**config.mk**
```make
export PLATFORM = asap7
export DESIGN_NAME = vga_line_fetcher_flat
export DESIGN_NICKNAME = d
export VERILOG_FILES = /design/src/rtl/vga_line_fetcher_pkg.sv /design/src/rtl/vga_line_fetcher_if.sv /design/src/rtl/vga_line_fetcher_line_fifo.sv /design/src/rtl/vga_line_fetcher.sv /design/src/flat_wrapper.sv
export SDC_FILE = /design/constraint.sdc
export NUM_CORES = 1
export LEC_CHECK = 0
export ABC_AREA = 1
export BUFFER_PORTS_ARGS = -buffer_cell BUFx2_ASAP7_75t_R
export CAP_MARGIN = 20
export CORE_MARGIN = 2
export CORE_UTILIZATION = 50
export CORNER = BC
export DETAILED_ROUTE_END_ITERATION = 6
export GPL_ROUTABILITY_DRIVEN = 1
export PLACE_DENSITY = 0.69
export SETUP_SLACK_MARGIN = 15.0
export SLEW_MARGIN = 20
export SYNTH_ARGS = -nofsm -noshare
export SYNTH_HDL_FRONTEND = slang
export SYNTH_SLANG_ARGS = --single-unit
```
**constraint.sdc**
```tcl
# times in ps, capacitances in fF
create_clock -name CLK -period 408 [get_ports CLK]
set_input_delay 61.2 -clock CLK [delete_from_list [all_inputs] [get_ports CLK]]
set_output_delay 61.2 -clock CLK [all_outputs]
set_load 10 [all_outputs]
```
**src/rtl/vga_line_fetcher_pkg.sv**
```systemverilog
// ---------------------------------------------------------------------------
// vga_fetch_pkg
// Shared types and helpers for the VGA line fetcher.
//   fetch_state_t : burst sequencer states (IDLE, REQ, WAIT_DATA)
//   fifo_aw()     : FIFO pointer index width for a given depth
//   burst_cw()    : burst word-counter width for a given burst length
//   Def*          : default configuration, also used to derive the widths below
// ---------------------------------------------------------------------------
package vga_fetch_pkg;

    typedef enum logic [1:0] {
        IDLE      = 2'd0,
        REQ       = 2'd1,
        WAIT_DATA = 2'd2
    } fetch_state_t;

    localparam int unsigned DefWordLength    = 16;
    localparam int unsigned DefAddressWidth  = 24;
    localparam int unsigned DefBurstLength   = 8;
    localparam int unsigned DefFifoDepth     = 32;
    localparam int unsigned DefFrameBase     = 0;
    localparam int unsigned DefFrameWords    = 307200;
    localparam int unsigned DefTimeoutCycles = 64;

    function automatic int unsigned fifo_aw(input int unsigned depth);
        return $clog2(depth);
    endfunction

    // One extra bit so the counter can hold the full burst length.
    function automatic int unsigned burst_cw(input int unsigned len);
        return $clog2(len) + 1;
    endfunction

    localparam int unsigned FifoAw   = fifo_aw(DefFifoDepth);
    localparam int unsigned BurstCw  = burst_cw(DefBurstLength);
    localparam int unsigned FrameEnd = DefFrameBase + DefFrameWords;

endpackage

```
**src/rtl/vga_line_fetcher_if.sv**
```systemverilog
// ---------------------------------------------------------------------------
// vga_line_fetcher_if
// Read-request bus between the line fetcher and the SDRAM controller.
//   enable   : one-cycle burst request (fetcher -> controller)
//   rw       : 1 = read (fetcher -> controller)
//   addr     : burst start word address, stable while enable is high
//   busy     : controller cannot accept a request (controller -> fetcher)
//   valid_rd : read word valid this cycle (controller -> fetcher)
//   data     : read word (controller -> fetcher)
// Modports: master = fetcher side, slave = controller side.
// ---------------------------------------------------------------------------
interface vga_line_fetcher_if #(
    parameter int unsigned WordLength   = 16,
    parameter int unsigned AddressWidth = 24
);
    logic                    enable;
    logic                    rw;
    logic [AddressWidth-1:0] addr;
    logic                    busy;
    logic                    valid_rd;
    logic [WordLength-1:0]   data;

    modport master (
        output enable, rw, addr,
        input  busy, valid_rd, data
    );

    modport slave (
        input  enable, rw, addr,
        output busy, valid_rd, data
    );
endinterface

```
**src/rtl/vga_line_fetcher_line_fifo.sv**
```systemverilog
// ---------------------------------------------------------------------------
// line_fifo
// Synchronous show-ahead FIFO with flush and write-pointer snapshot/rollback.
//   clk, rst     : clock, synchronous active-high reset
//   push, push_data : write one word
//   pop          : consume the head word (ignored while empty)
//   flush        : drop all contents (overrides push/pop/rollback)
//   snap         : remember the current write pointer
//   rollback     : discard every word written since the last snap
//   head, valid  : head word (zero while empty) and not-empty flag
//   count        : words held
// ---------------------------------------------------------------------------
module line_fifo #(
    parameter int unsigned Width = 16,
    parameter int unsigned Depth = 32
) (
    input  logic                       clk,
    input  logic                       rst,
    input  logic                       push,
    input  logic [Width-1:0]           push_data,
    input  logic                       pop,
    input  logic                       flush,
    input  logic                       snap,
    input  logic                       rollback,
    output logic [Width-1:0]           head,
    output logic                       valid,
    output logic [$clog2(Depth):0]     count
);
    localparam int unsigned Aw = $clog2(Depth);

    logic [Width-1:0] storage [Depth];
    logic [Aw:0]      wr_ptr;
    logic [Aw:0]      rd_ptr;
    logic [Aw:0]      snap_wr;
    logic             do_pop;
    logic [Aw:0]      rd_after_pop;
    logic [Aw:0]      pushed_since;
    logic [Aw:0]      left_after_pop;
    logic [Aw:0]      rollback_wr;

    assign count  = wr_ptr - rd_ptr;
    assign valid  = (wr_ptr != rd_ptr);
    assign head   = valid ? storage[rd_ptr[Aw-1:0]] : '0;
    assign do_pop = pop && valid;

    assign rd_after_pop   = rd_ptr + {{Aw{1'b0}}, do_pop};
    assign pushed_since   = wr_ptr - snap_wr;
    assign left_after_pop = wr_ptr - rd_after_pop;
    // If the reader already consumed part of the discarded words, those are
    // gone; the FIFO just ends up empty instead of pointing behind the reader.
    assign rollback_wr    = (left_after_pop >= pushed_since) ? snap_wr : rd_after_pop;

    // NOTE: sequential state uses non-blocking assignments only, so every
    // always_ff reads the pre-edge value of every register regardless of order.
    always_ff @(posedge clk) begin
        if (rst) begin
            wr_ptr  <= '0;
            rd_ptr  <= '0;
            snap_wr <= '0;
        end else begin
            if (snap) begin
                snap_wr <= wr_ptr;
            end
            // Flush only moves the read pointer, so a snapshot taken before
            // or at the same edge stays meaningful.
            if (flush) begin
                rd_ptr <= wr_ptr;
            end else begin
                if (rollback) begin
                    wr_ptr <= rollback_wr;
                end else if (push) begin
                    wr_ptr <= wr_ptr + {{Aw{1'b0}}, 1'b1};
                end
                rd_ptr <= rd_after_pop;
            end
        end
    end

    // NOTE: the storage array has no reset; empty is tracked by the pointers and
    // head is forced to zero while empty, so stale contents are never visible.
    always_ff @(posedge clk) begin
        if (push && !flush) begin
            storage[wr_ptr[Aw-1:0]] <= push_data;
        end
    end

    // The fetcher only requests a burst when a whole burst fits.
    always_ff @(posedge clk) begin
        if (!rst && push && !flush) begin
            assert (count != (Aw+1)'(Depth) || do_pop);
        end
    end

endmodule

```
**src/rtl/vga_line_fetcher.sv**
```systemverilog
// ---------------------------------------------------------------------------
// vga_line_fetcher
// Streams the frame buffer out of SDRAM as back-to-back read bursts into a
// show-ahead FIFO feeding the VGA pixel path. A burst is requested only when
// the FIFO can take all of it, so read data is never dropped.
//   CLK, RST      : clock, synchronous active-high reset
//   i_run         : fetching allowed while high
//   i_frame_start : pulse; flush FIFO and restart at FrameBase
//   i_pix_ready   : consumer pops the head word this cycle
//   o_pix_data    : FIFO head word
//   o_pix_valid   : FIFO not empty
//   o_underflow   : sticky; pop attempted while empty and running
//   o_timeout     : sticky; burst aborted by the watchdog
//   mem           : controller read-request bus (master side)
// ---------------------------------------------------------------------------
module vga_line_fetcher
    import vga_fetch_pkg::*;
#(
    parameter int unsigned WordLength    = DefWordLength,
    parameter int unsigned AddressWidth  = DefAddressWidth,
    parameter int unsigned BurstLength   = DefBurstLength,
    parameter int unsigned FifoDepth     = DefFifoDepth,
    parameter int unsigned FrameBase     = DefFrameBase,
    parameter int unsigned FrameWords    = DefFrameWords,
    parameter int unsigned TimeoutCycles = DefTimeoutCycles
) (
    input  logic                  CLK,
    input  logic                  RST,
    input  logic                  i_run,
    input  logic                  i_frame_start,
    input  logic                  i_pix_ready,
    output logic [WordLength-1:0] o_pix_data,
    output logic                  o_pix_valid,
    output logic                  o_underflow,
    output logic                  o_timeout,
    vga_line_fetcher_if.master    mem
);
    localparam int unsigned CntW = fifo_aw(FifoDepth) + 1;
    localparam int unsigned WcW  = burst_cw(BurstLength);
    localparam int unsigned WdW  = $clog2(TimeoutCycles + 1);

    localparam logic [AddressWidth-1:0] BaseAddr = AddressWidth'(FrameBase);
    localparam logic [AddressWidth-1:0] EndAddr  = AddressWidth'(FrameBase + FrameWords);

    fetch_state_t            state;
    fetch_state_t            state_next;
    logic [AddressWidth-1:0] fetch_addr;
    logic [AddressWidth-1:0] next_addr;
    logic [AddressWidth-1:0] wrapped_addr;
    logic [WcW-1:0]          word_cnt;
    logic [WdW-1:0]          wd_cnt;
    logic                    restart_pending;
    logic                    pending_next;
    logic                    mem_enable_q;
    logic [AddressWidth-1:0] mem_addr_q;

    logic                    fifo_push;
    logic                    fifo_pop;
    logic                    fifo_flush;
    logic                    fifo_snap;
    logic                    fifo_rollback;
    logic [CntW-1:0]         fifo_count;

    logic                    space_ok;
    logic                    discard;
    logic                    last_word;
    logic                    wd_expired;
    logic                    addr_advance;
    logic                    timeout_hit;

    assign mem.enable = mem_enable_q;
    assign mem.addr   = mem_addr_q;
    assign mem.rw     = 1'b1;

    assign fifo_pop     = i_pix_ready && o_pix_valid;
    assign space_ok     = (CntW'(FifoDepth) - fifo_count) >= CntW'(BurstLength);
    // Words of a burst that straddles a frame restart belong to the old frame.
    assign discard      = restart_pending || i_frame_start;
    assign last_word    = mem.valid_rd && (word_cnt == WcW'(BurstLength - 1));
    assign wd_expired   = !mem.valid_rd && (wd_cnt == WdW'(TimeoutCycles - 1));
    assign next_addr    = fetch_addr + AddressWidth'(BurstLength);
    assign wrapped_addr = (next_addr == EndAddr) ? BaseAddr : next_addr;

    line_fifo #(
        .Width (WordLength),
        .Depth (FifoDepth)
    ) u_fifo (
        .clk       (CLK),
        .rst       (RST),
        .push      (fifo_push),
        .push_data (mem.data),
        .pop       (fifo_pop),
        .flush     (fifo_flush),
        .snap      (fifo_snap),
        .rollback  (fifo_rollback),
        .head      (o_pix_data),
        .valid     (o_pix_valid),
        .count     (fifo_count)
    );

    always_ff @(posedge CLK) begin
        if (RST) begin
            state <= IDLE;
        end else begin
            state <= state_next;
        end
    end

    // NOTE: every signal driven here gets a default before the case, so no path
    // leaves one unassigned and no latch is inferred.
    always_comb begin
        state_next    = state;
        pending_next  = restart_pending;
        fifo_push     = 1'b0;
        fifo_flush    = 1'b0;
        fifo_snap     = 1'b0;
        fifo_rollback = 1'b0;
        addr_advance  = 1'b0;
        timeout_hit   = 1'b0;

        case (state)
            IDLE: begin
                pending_next = 1'b0;
                if (i_frame_start) begin
                    fifo_flush = 1'b1;
                end else if (i_run && !restart_pending && space_ok && !mem.busy) begin
                    state_next = REQ;
                end
            end

            REQ: begin
                fifo_snap  = 1'b1;
                state_next = WAIT_DATA;
                // The request still goes out; its data is discarded.
                if (i_frame_start) begin
                    fifo_flush   = 1'b1;
                    pending_next = 1'b1;
                end
            end

            WAIT_DATA: begin
                if (i_frame_start) begin
                    pending_next = 1'b1;
                end
                if (mem.valid_rd) begin
                    fifo_push = !discard;
                    if (last_word) begin
                        state_next   = IDLE;
                        pending_next = 1'b0;
                        if (discard) begin
                            fifo_flush = 1'b1;
                        end else begin
                            addr_advance = 1'b1;
                        end
                    end
                end else if (wd_expired) begin
                    state_next   = IDLE;
                    pending_next = 1'b0;
                    timeout_hit  = 1'b1;
                    if (discard) begin
                        fifo_flush = 1'b1;
                    end else begin
                        fifo_rollback = 1'b1;
                    end
                end
            end

            default: begin
                state_next = IDLE;
            end
        endcase
    end

    always_ff @(posedge CLK) begin
        if (RST) begin
            fetch_addr      <= BaseAddr;
            word_cnt        <= '0;
            wd_cnt          <= '0;
            restart_pending <= 1'b0;
            o_underflow     <= 1'b0;
            o_timeout       <= 1'b0;
            mem_enable_q    <= 1'b0;
            mem_addr_q      <= BaseAddr;
        end else begin
            restart_pending <= pending_next;

            // Registered request: high for the single cycle after REQ.
            mem_enable_q <= (state == REQ);
            if (state == REQ) begin
                mem_addr_q <= fetch_addr;
            end

            if (state == REQ) begin
                word_cnt <= '0;
                wd_cnt   <= '0;
            end else if (state == WAIT_DATA) begin
                if (mem.valid_rd) begin
                    word_cnt <= word_cnt + WcW'(1);
                    wd_cnt   <= '0;
                end else begin
                    wd_cnt <= wd_cnt + WdW'(1);
                end
            end

            // Every flush is a frame restart; a timeout keeps the address
            // so the same burst is fetched again.
            if (fifo_flush) begin
                fetch_addr <= BaseAddr;
            end else if (addr_advance) begin
                fetch_addr <= wrapped_addr;
            end

            if (i_frame_start) begin
                o_underflow <= 1'b0;
            end else if (i_pix_ready && !o_pix_valid && i_run) begin
                o_underflow <= 1'b1;
            end

            if (timeout_hit) begin
                o_timeout <= 1'b1;
            end
        end
    end

endmodule

```
**src/flat_wrapper.sv**
```systemverilog
// flat-port wrapper written by rule: the top's interface ports become plain ports
module vga_line_fetcher_flat import vga_fetch_pkg::*;
#(
    parameter int unsigned WordLength    = DefWordLength,
    parameter int unsigned AddressWidth  = DefAddressWidth,
    parameter int unsigned BurstLength   = DefBurstLength,
    parameter int unsigned FifoDepth     = DefFifoDepth,
    parameter int unsigned FrameBase     = DefFrameBase,
    parameter int unsigned FrameWords    = DefFrameWords,
    parameter int unsigned TimeoutCycles = DefTimeoutCycles
)
  (CLK, RST, i_run, i_frame_start, i_pix_ready, o_pix_data, o_pix_valid, o_underflow, o_timeout, mem_enable, mem_rw, mem_addr, mem_busy, mem_valid_rd, mem_data);
  vga_line_fetcher_if #(.WordLength(WordLength), .AddressWidth(AddressWidth)) mem_i ();
  input  logic CLK;
  input  logic RST;
  input  logic i_run;
  input  logic i_frame_start;
  input  logic i_pix_ready;
  output logic [WordLength-1:0] o_pix_data;
  output logic o_pix_valid;
  output logic o_underflow;
  output logic o_timeout;
  output wire logic [$bits(mem_i.enable)-1:0] mem_enable;
  output wire logic [$bits(mem_i.rw)-1:0] mem_rw;
  output wire logic [$bits(mem_i.addr)-1:0] mem_addr;
  input wire logic [$bits(mem_i.busy)-1:0] mem_busy;
  input wire logic [$bits(mem_i.valid_rd)-1:0] mem_valid_rd;
  input wire logic [$bits(mem_i.data)-1:0] mem_data;
  assign mem_enable = mem_i.enable;
  assign mem_rw = mem_i.rw;
  assign mem_addr = mem_i.addr;
  assign mem_i.busy = mem_busy;
  assign mem_i.valid_rd = mem_valid_rd;
  assign mem_i.data = mem_data;
  vga_line_fetcher #(.WordLength(WordLength), .AddressWidth(AddressWidth), .BurstLength(BurstLength), .FifoDepth(FifoDepth), .FrameBase(FrameBase), .FrameWords(FrameWords), .TimeoutCycles(TimeoutCycles)) u_core (.CLK(CLK), .RST(RST), .i_run(i_run), .i_frame_start(i_frame_start), .i_pix_ready(i_pix_ready), .o_pix_data(o_pix_data), .o_pix_valid(o_pix_valid), .o_underflow(o_underflow), .o_timeout(o_timeout), .mem(mem_i));
endmodule
```
# --- Word-level counts from Yosys, hierarchy flattened ---
# Memories as Yosys holds them, arrays and structs flattened. A register that Yosys moved wholly into a read port is not among the register bits.
# Cells that the tools add are included.
classes:
  n_addsub: 9
  order_cmp: 2
  n_eq_ne: 10
  mux: 40
  bitwise: 1
  reduce_logical: 27
op_table:
  columns: ["cell", "n"]
  rows:
  - ["24-bit by 4-bit adder with 24-bit output (second input constant)", 1]
  - ["24-bit by 19-bit == test with 1-bit output (second input constant)", 1]
  - ["1-bit two-way mux", 24]
  - ["24-bit two-way mux", 1]
  - ["6-bit two-way mux", 4]
  - ["6-bit subtractor", 3]
  - ["16-bit two-way mux", 1]
  - ["1-bit logical AND", 10]
  - ["2-bit two-way mux", 5]
  - ["2-bit OR reduction", 4]
  - ["7-bit by 1-bit adder with 7-bit output (second input constant)", 1]
  - ["7-bit by 6-bit == test with 1-bit output (second input constant)", 1]
  - ["7-bit two-way mux", 1]
  - ["6-bit by 1-bit adder with 6-bit output", 1]
  - ["6-bit by 1-bit adder with 6-bit output (second input constant)", 1]
  - ["6-bit by 4-bit >= comparator with 1-bit output (second input constant)", 1]
  - ["6-bit >= comparator", 1]
  - ["1-bit zero test", 6]
  - ["3-bit by 2-bit inequality test with 1-bit output (second input constant)", 2]
  - ["6-bit inequality test", 1]
  - ["2-bit case mux with 3 select lines", 1]
  - ["6-bit subtractor (first input constant)", 1]
  - ["5-bit two-way mux", 1]
  - ["4-bit by 1-bit adder with 4-bit output (second input constant)", 1]
  - ["14 further kinds", 15]
word_totals:
  register_bits: 83
  ram_bits: 512
  inputBits: 23
  output_inout_bits: 45
  elab_cells: 102
  memories: 1
memory_table:
  columns: ["memory", "depth", "word_bits", "read_ports", "rd_clocked_by_memory_dff", "wr", "line", "source"]
  rows:
  - ["u_core.u_fifo.storage", 32, 16, 1, 1, 1, "vga_line_fetcher_line_fifo.sv:31", "logic [Width-1:0] storage [Depth];"]

# --- Longest topological paths before layout ---
depth:
  word_depth: 9
  ltp_mapped: 22
  mapped_depth_nobuf: 21

# --- By module ---
# From an unflattened synthesis, not the netlist that was laid out.
hier_totals:
  hier_cells: 3292
  hier_area_um2: 419.714
by_module_without_submodules:
  columns: ["module", "instances", "cells_each", "area_each_um2", "seq_area_each_um2"]
  rows:
  - ["line_fifo", 1, 2911, 373.452, 154.548]
  - ["vga_line_fetcher", 1, 381, 46.262, 17.204]

# --- Worst setup path before layout ---
# No wires, ideal clock.
synth_timing:
  path_type: "reg2reg"
  start: "register u_core.u_fifo.wr_ptr[1]"
  end: "register u_core.u_fifo.wr_ptr[1]"
  setup_time_ps: 15.4
  arrival_ps: 388.2
  required_time_ps: 392.6
  slack_ps: 4.5
  path_stages_with_launch: 22
  path_buffers: 1
  period_less_slack_ps: 403.5
  cell_sequence: "DFFHQNx1 -> BUFx6f -> INVx4 -> NOR2x1 -> NOR2x1 -> NAND2x1 -> OAI21x1 -> XOR2x2 -> NOR2x1 -> FAx1 -> FAx1 -> AO21x1 -> AOI21x1 -> NOR3x1 -> NOR2x1 -> AOI21x1 -> AOI21x1 -> AOI21x1 -> INVx4 -> NAND2x1 -> NAND2x1 -> AOI21x1"
synth_between:
  elab_chain_len: 8
  word_cells_on_any_way: 11
  cone_classes: "add/sub (4); order compare (1); eq/ne (1); mux (3); reduce/logical (2)"
synth_rtl:
  columns: ["element", "line", "source"]
  rows:
  - ["start, declared", "vga_line_fetcher_line_fifo.sv:32", "logic [Aw:0] wr_ptr;"]
  - ["start signal, assigned", "vga_line_fetcher_line_fifo.sv:70", "wr_ptr <= rollback_wr;"]
  - ["start signal, assigned", "vga_line_fetcher_line_fifo.sv:72", "wr_ptr <= wr_ptr + {{Aw{1'b0}}, 1'b1};"]
  - ["6-bit inequality test", "vga_line_fetcher_line_fifo.sv:42", "assign valid = (wr_ptr != rd_ptr);"]
  - ["1-bit logical AND", "vga_line_fetcher.sv:75", "assign fifo_pop = i_pix_ready && o_pix_valid;"]
  - ["1-bit logical AND", "vga_line_fetcher_line_fifo.sv:44", "assign do_pop = pop && valid;"]
  - ["6-bit by 1-bit adder with 6-bit output", "vga_line_fetcher_line_fifo.sv:46", "assign rd_after_pop = rd_ptr + {{Aw{1'b0}}, do_pop};"]
  - ["6-bit subtractor", "vga_line_fetcher_line_fifo.sv:48", "assign left_after_pop = wr_ptr - rd_after_pop;"]
  - ["6-bit >= comparator", "vga_line_fetcher_line_fifo.sv:51", "assign rollback_wr = (left_after_pop >= pushed_since) ? snap_wr : rd_after_pop;"]
  - ["6-bit two-way mux", "vga_line_fetcher_line_fifo.sv:51", null]
  - ["6-bit two-way mux *", "vga_line_fetcher_line_fifo.sv:69", "if (rollback) begin"]
# Every way passes the cells marked *; elsewhere a longest branch is shown, timed or not. The select of a mux whose other input is x is not followed.
# A chain may end at the register's enable or synchronous reset.

# --- Final worst setup path ---
layout_timing:
  start: "register u_core.u_fifo.rd_ptr[3]"
  end: "output port o_pix_data[13]"
layout_between:
  elab_chain_len: 2
layout_rtl:
  columns: ["element", "line", "source"]
  rows:
  - ["start, declared", "vga_line_fetcher_line_fifo.sv:33", "logic [Aw:0] rd_ptr;"]
  - ["start signal, assigned", "vga_line_fetcher_line_fifo.sv:67", "rd_ptr <= wr_ptr;"]
  - ["start signal, assigned", "vga_line_fetcher_line_fifo.sv:74", "rd_ptr <= rd_after_pop;"]
  - ["6-bit inequality test", "vga_line_fetcher_line_fifo.sv:42", null]
  - ["16-bit two-way mux", "vga_line_fetcher_line_fifo.sv:43", "assign head = valid ? storage[rd_ptr[Aw-1:0]] : '0;"]
  - ["end, declared", "flat_wrapper.sv:19", "output logic [WordLength-1:0] o_pix_data;"]
# No other way between the ends.

==> run_results.csv <==
group,metric,value,unit
worst_setup_path,slowest_delay,49,ps
status,violations,"setup timing",
hold_path,worstHoldStart,"mem_valid_rd",
clocking,h-tree-depth,1,
worst_setup_path,crit_slowest_cell,"DFFHQNx2",
synthesis,yosysSeqAreaShare,42.5,%
worst_setup_path,crit_type,"reg -> out",
global_route,grt_pass1_wl,14900,um
synthesis,yosysWarningCount,1,
placed_design,post_dp_cell_area,403,um2
synthesis,syn_inst,3173,
floorplan,die_w,32.4,um
placed_design,gp_congestion,0.562,
worst_setup_path,worst_r2r_endpoint,"u_core.u_fifo.wr_ptr[5]",
floorplan,die_h,32.4,um
worst_setup_path,cp_data_required_time,347,ps
drt,drc,0,
floorplan,start_util,50.8,%
worst_setup_path,end_kind,"output port",
sta,holdWs,9.16,ps
worst_setup_path,rrSetupSlack,14,ps
finish,stdcell_area,432,um2
pwr,power_per_cell_area,10800,nW/um2
sta,clock_skew,11.3,ps
global_route,first_global_vias,25500,
finish,area_growth,6.72,%
placed_design,dp_hpwl,5340,um
clocking,cts_buffers,30,
finish,final_util,54.2,%
global_route,grt_max_degree,70,
drt,drtPass1Iterations,4,
clocking,cts_root_buf,"BUFx8",
floorplan,io_pins,68,
worst_setup_path,setup.worst_path.start_class,"register",
drt,drt_iter0_markers,565,
finish,nets,3164,
synthesis,synth_area,405,um2
sta,setup_ws,-6.05,ps
synthesis,syn_area_per_cell,0.128,um2
worst_setup_path,critPathBufInv,4,
finish,nFillCells,3868,
synthesis,synth_cell_type_count,40,
global_route,grt_overflow,0,
clocking,cts.sinks,589,
drt,wirelength,10400,um
drt,routed-wl-m4,1270,um
clocking,cts_tree,"built",
sta,finalHoldViolCount,0,
worst_setup_path,cp_common_cell,"BUFx10",
sta,finalCritPeriodShare,101,%
sta,finalSetupTns,-14.0,ps
drt,wire_per_inst,3.04,um
drt,wl_m3,5110,um
worst_setup_path,r2r-start,"u_core.u_fifo.rd_ptr[1]",
sta,clock.fmax,2.42,GHz
worst_setup_path,cp.arrival,353,ps
pwr,worst_ir_drop_vdd,5790,uV
finish,diodes,0,
clocking,clk_latency,83,ps
hold_path,holdPathEnd,"u_core.word_cnt[0]",
hold_path,hp-class,"in -> reg",
sta,slew_viol_final,0,
clocking,clockBufferDepth,3,
hold_path,whs_path_depth,3,
drt,wl_m2,3780,um
sta,setup_violations,3,
sta,post-route-min-period,414,ps
floorplan,std_cell_rows,104,
sta,tightest_slew,167,ps
synthesis,async_flop_share,0,%
drt,ant_nets,0,
clocking,clkTransAtPathRegs,15,ps
floorplan,coreArea,796,um2
status,status,"finished, violations left",
worst_setup_path,crit_chain,"BUFx10, INVx2, BUFx10, AO21x1, OA22x2, AOI221x1, BUFx3",
floorplan,dieArea,1050,um2
global_route,track_usage,11.2,%
worst_setup_path,reg2regPathDepth,20,
synthesis,ys_ff_latch,589,
drt,num_vias,29000,
finish,drive_gt1_share,25.1,%
pwr,p_leak,302,nW
sta,rsz0062_at_grt,"yes",
flow_run,drv_cap,0,
synthesis,synth_flop_cell,"DFFHQNx1",
worst_setup_path,path_max_fanout,41,
sta,slew_headroom,47.8,%
worst_setup_path,cpLargestDelayFamily,"buffers and inverters",
drt,viasPerCell,8.49,
placed_design,io_buffers,63,
==> synth_stat cells (7+ instances only) <==
master / number / area share, %
AND2x2: 56 / 1.2
BUFx2: 273 / 4.9
AND3x1: 82 / 1.8
OA21x2: 395 / 10
FAx1: 8 / 0.40
OA22x2: 7 / 0.25
NOR2x1: 174 / 3.8
NAND2x1: 450 / 9.7
DFFHQNx1: 589 / 42
AO22x1: 27 / 0.88
AOI21x1: 50 / 1.4
XOR2x2: 23 / 0.91
INVx1: 131 / 1.4
AO21x1: 793 / 17
OAI21x1: 37 / 1.1
OA211x2: 16 / 0.46
==> per-layer routing <==
layer	share of wire (%)	vias to the layer above	GRT usage [%]
M1	-	10500	-
M2	36	16300	26.5
M3	49	2018	23.6
M4	12	153	2.14
M5	2.3	2	1.75
M6	0	0	0
M7	0	-	0
==> final cells by class <==
cell class / count / area, um2 / share of cell area (%)
tie cells: 4 / 0.175 / 0.0405
flip-flops and latches: 589 / 172 / 39.8
multi-input cells: 2164 / 206 / 47.7
inverters: 136 / 6.56 / 1.52
repair buffers: 207 / 27.1 / 6.27
well taps: 261 / 7.61 / 1.76
clock inverters: 6 / 1.02 / 0.236
repair inverters: 1 / 0.146 / 0.0338
clock buffers: 49 / 11.3 / 2.61
==> how the worst max path moves through the flow <==
stage	startpoint	to	slack, ps	cells after the start
3_3_place_gp	u_core.u_fifo.rd_ptr[1]	u_core.u_fifo.wr_ptr[2]	5	21
4_1_cts	u_core.u_fifo.rd_ptr[0]	o_pix_data[4]	8	10
5_1_grt	u_core.u_fifo.rd_ptr[3]	o_pix_data[11]	-15	8
3_5_place_dp	u_core.u_fifo.rd_ptr[1]	u_core.u_fifo.wr_ptr[5]	0.5	16
6_report	u_core.u_fifo.rd_ptr[3]	o_pix_data[13]	-6	7
2_1_floorplan	u_core.u_fifo.wr_ptr[1]	u_core.u_fifo.wr_ptr[1]	8	21
==> registers in the layout (all words and copies together) (netlist names), 2 cells and up <==
| signal | cells |
|---|---|
| u_core.fetch_addr | 21 |
| u_core.mem.addr | 21 |
| u_core.state | 2 |
| u_core.u_fifo.rd_ptr | 6 |
| u_core.u_fifo.snap_wr | 6 |
| u_core.u_fifo.storage | 512 |
| u_core.u_fifo.wr_ptr | 6 |
| u_core.wd_cnt | 7 |
| u_core.word_cnt | 4 |
==> report_power, final <==
group	switching (W)	internal (W)
combinational	0.000451	0.000397
clock	0.000789	0.000781
sequential	0.0000241	0.00222
==> tightest hold or removal path: stages <==
cell,delay [ps]
BUFx2,15
AO21x1,15
AND3x1,12
==> metrics by stage <==
step	total power [W]	instances	setup slack (ps)
4_1_cts	0.00462	3387	7.92
3_5_place_dp	0.00304	3284	0.517
2_1_floorplan	0.00294	3175	7.90
3_3_place_gp	0.00303	3284	5.40
6_report	0.00466	3417	-6.05
5_1_grt	0.00474	3417	-15.3
==> cell families (layout without fill, tap and decap cells) <==
group	Yosys count	after routing	synth area share [%]
compound gates	1339	1339	31.8
simple gates	787	787	17.4
flops	589	589	42.5
buf+inv	418	399	6.67
xor+xnor	30	30	1.20
fa+ha+maj	8	8	0.404
other cells	2	4	0.0216
==> placed cells by master, fill, tap and decap left out, drive strengths merged, types with 7 or more instances in the layout <==
cell    instances
FA              8
AND3           82
XOR2           23
NOR2          176
AO22           27
XNOR2           7
AO21          793
DFFHQN        589
OA22            7
BUF           256
OAI21          37
NAND2         454
OA211          16
AOI21          50
OA21          395
INV           141
AND2           56
==> timing repair <==
item	CTS	global route
endpoints found under the hold margin	2	0
hold buffers	4	0
setup buffers	16	16
resized for setup	108	26
pin swaps	21	30
setup endpoints to repair	23	22
cloned	28	14
Note: power is estimated with default switching activity, not from simulation.
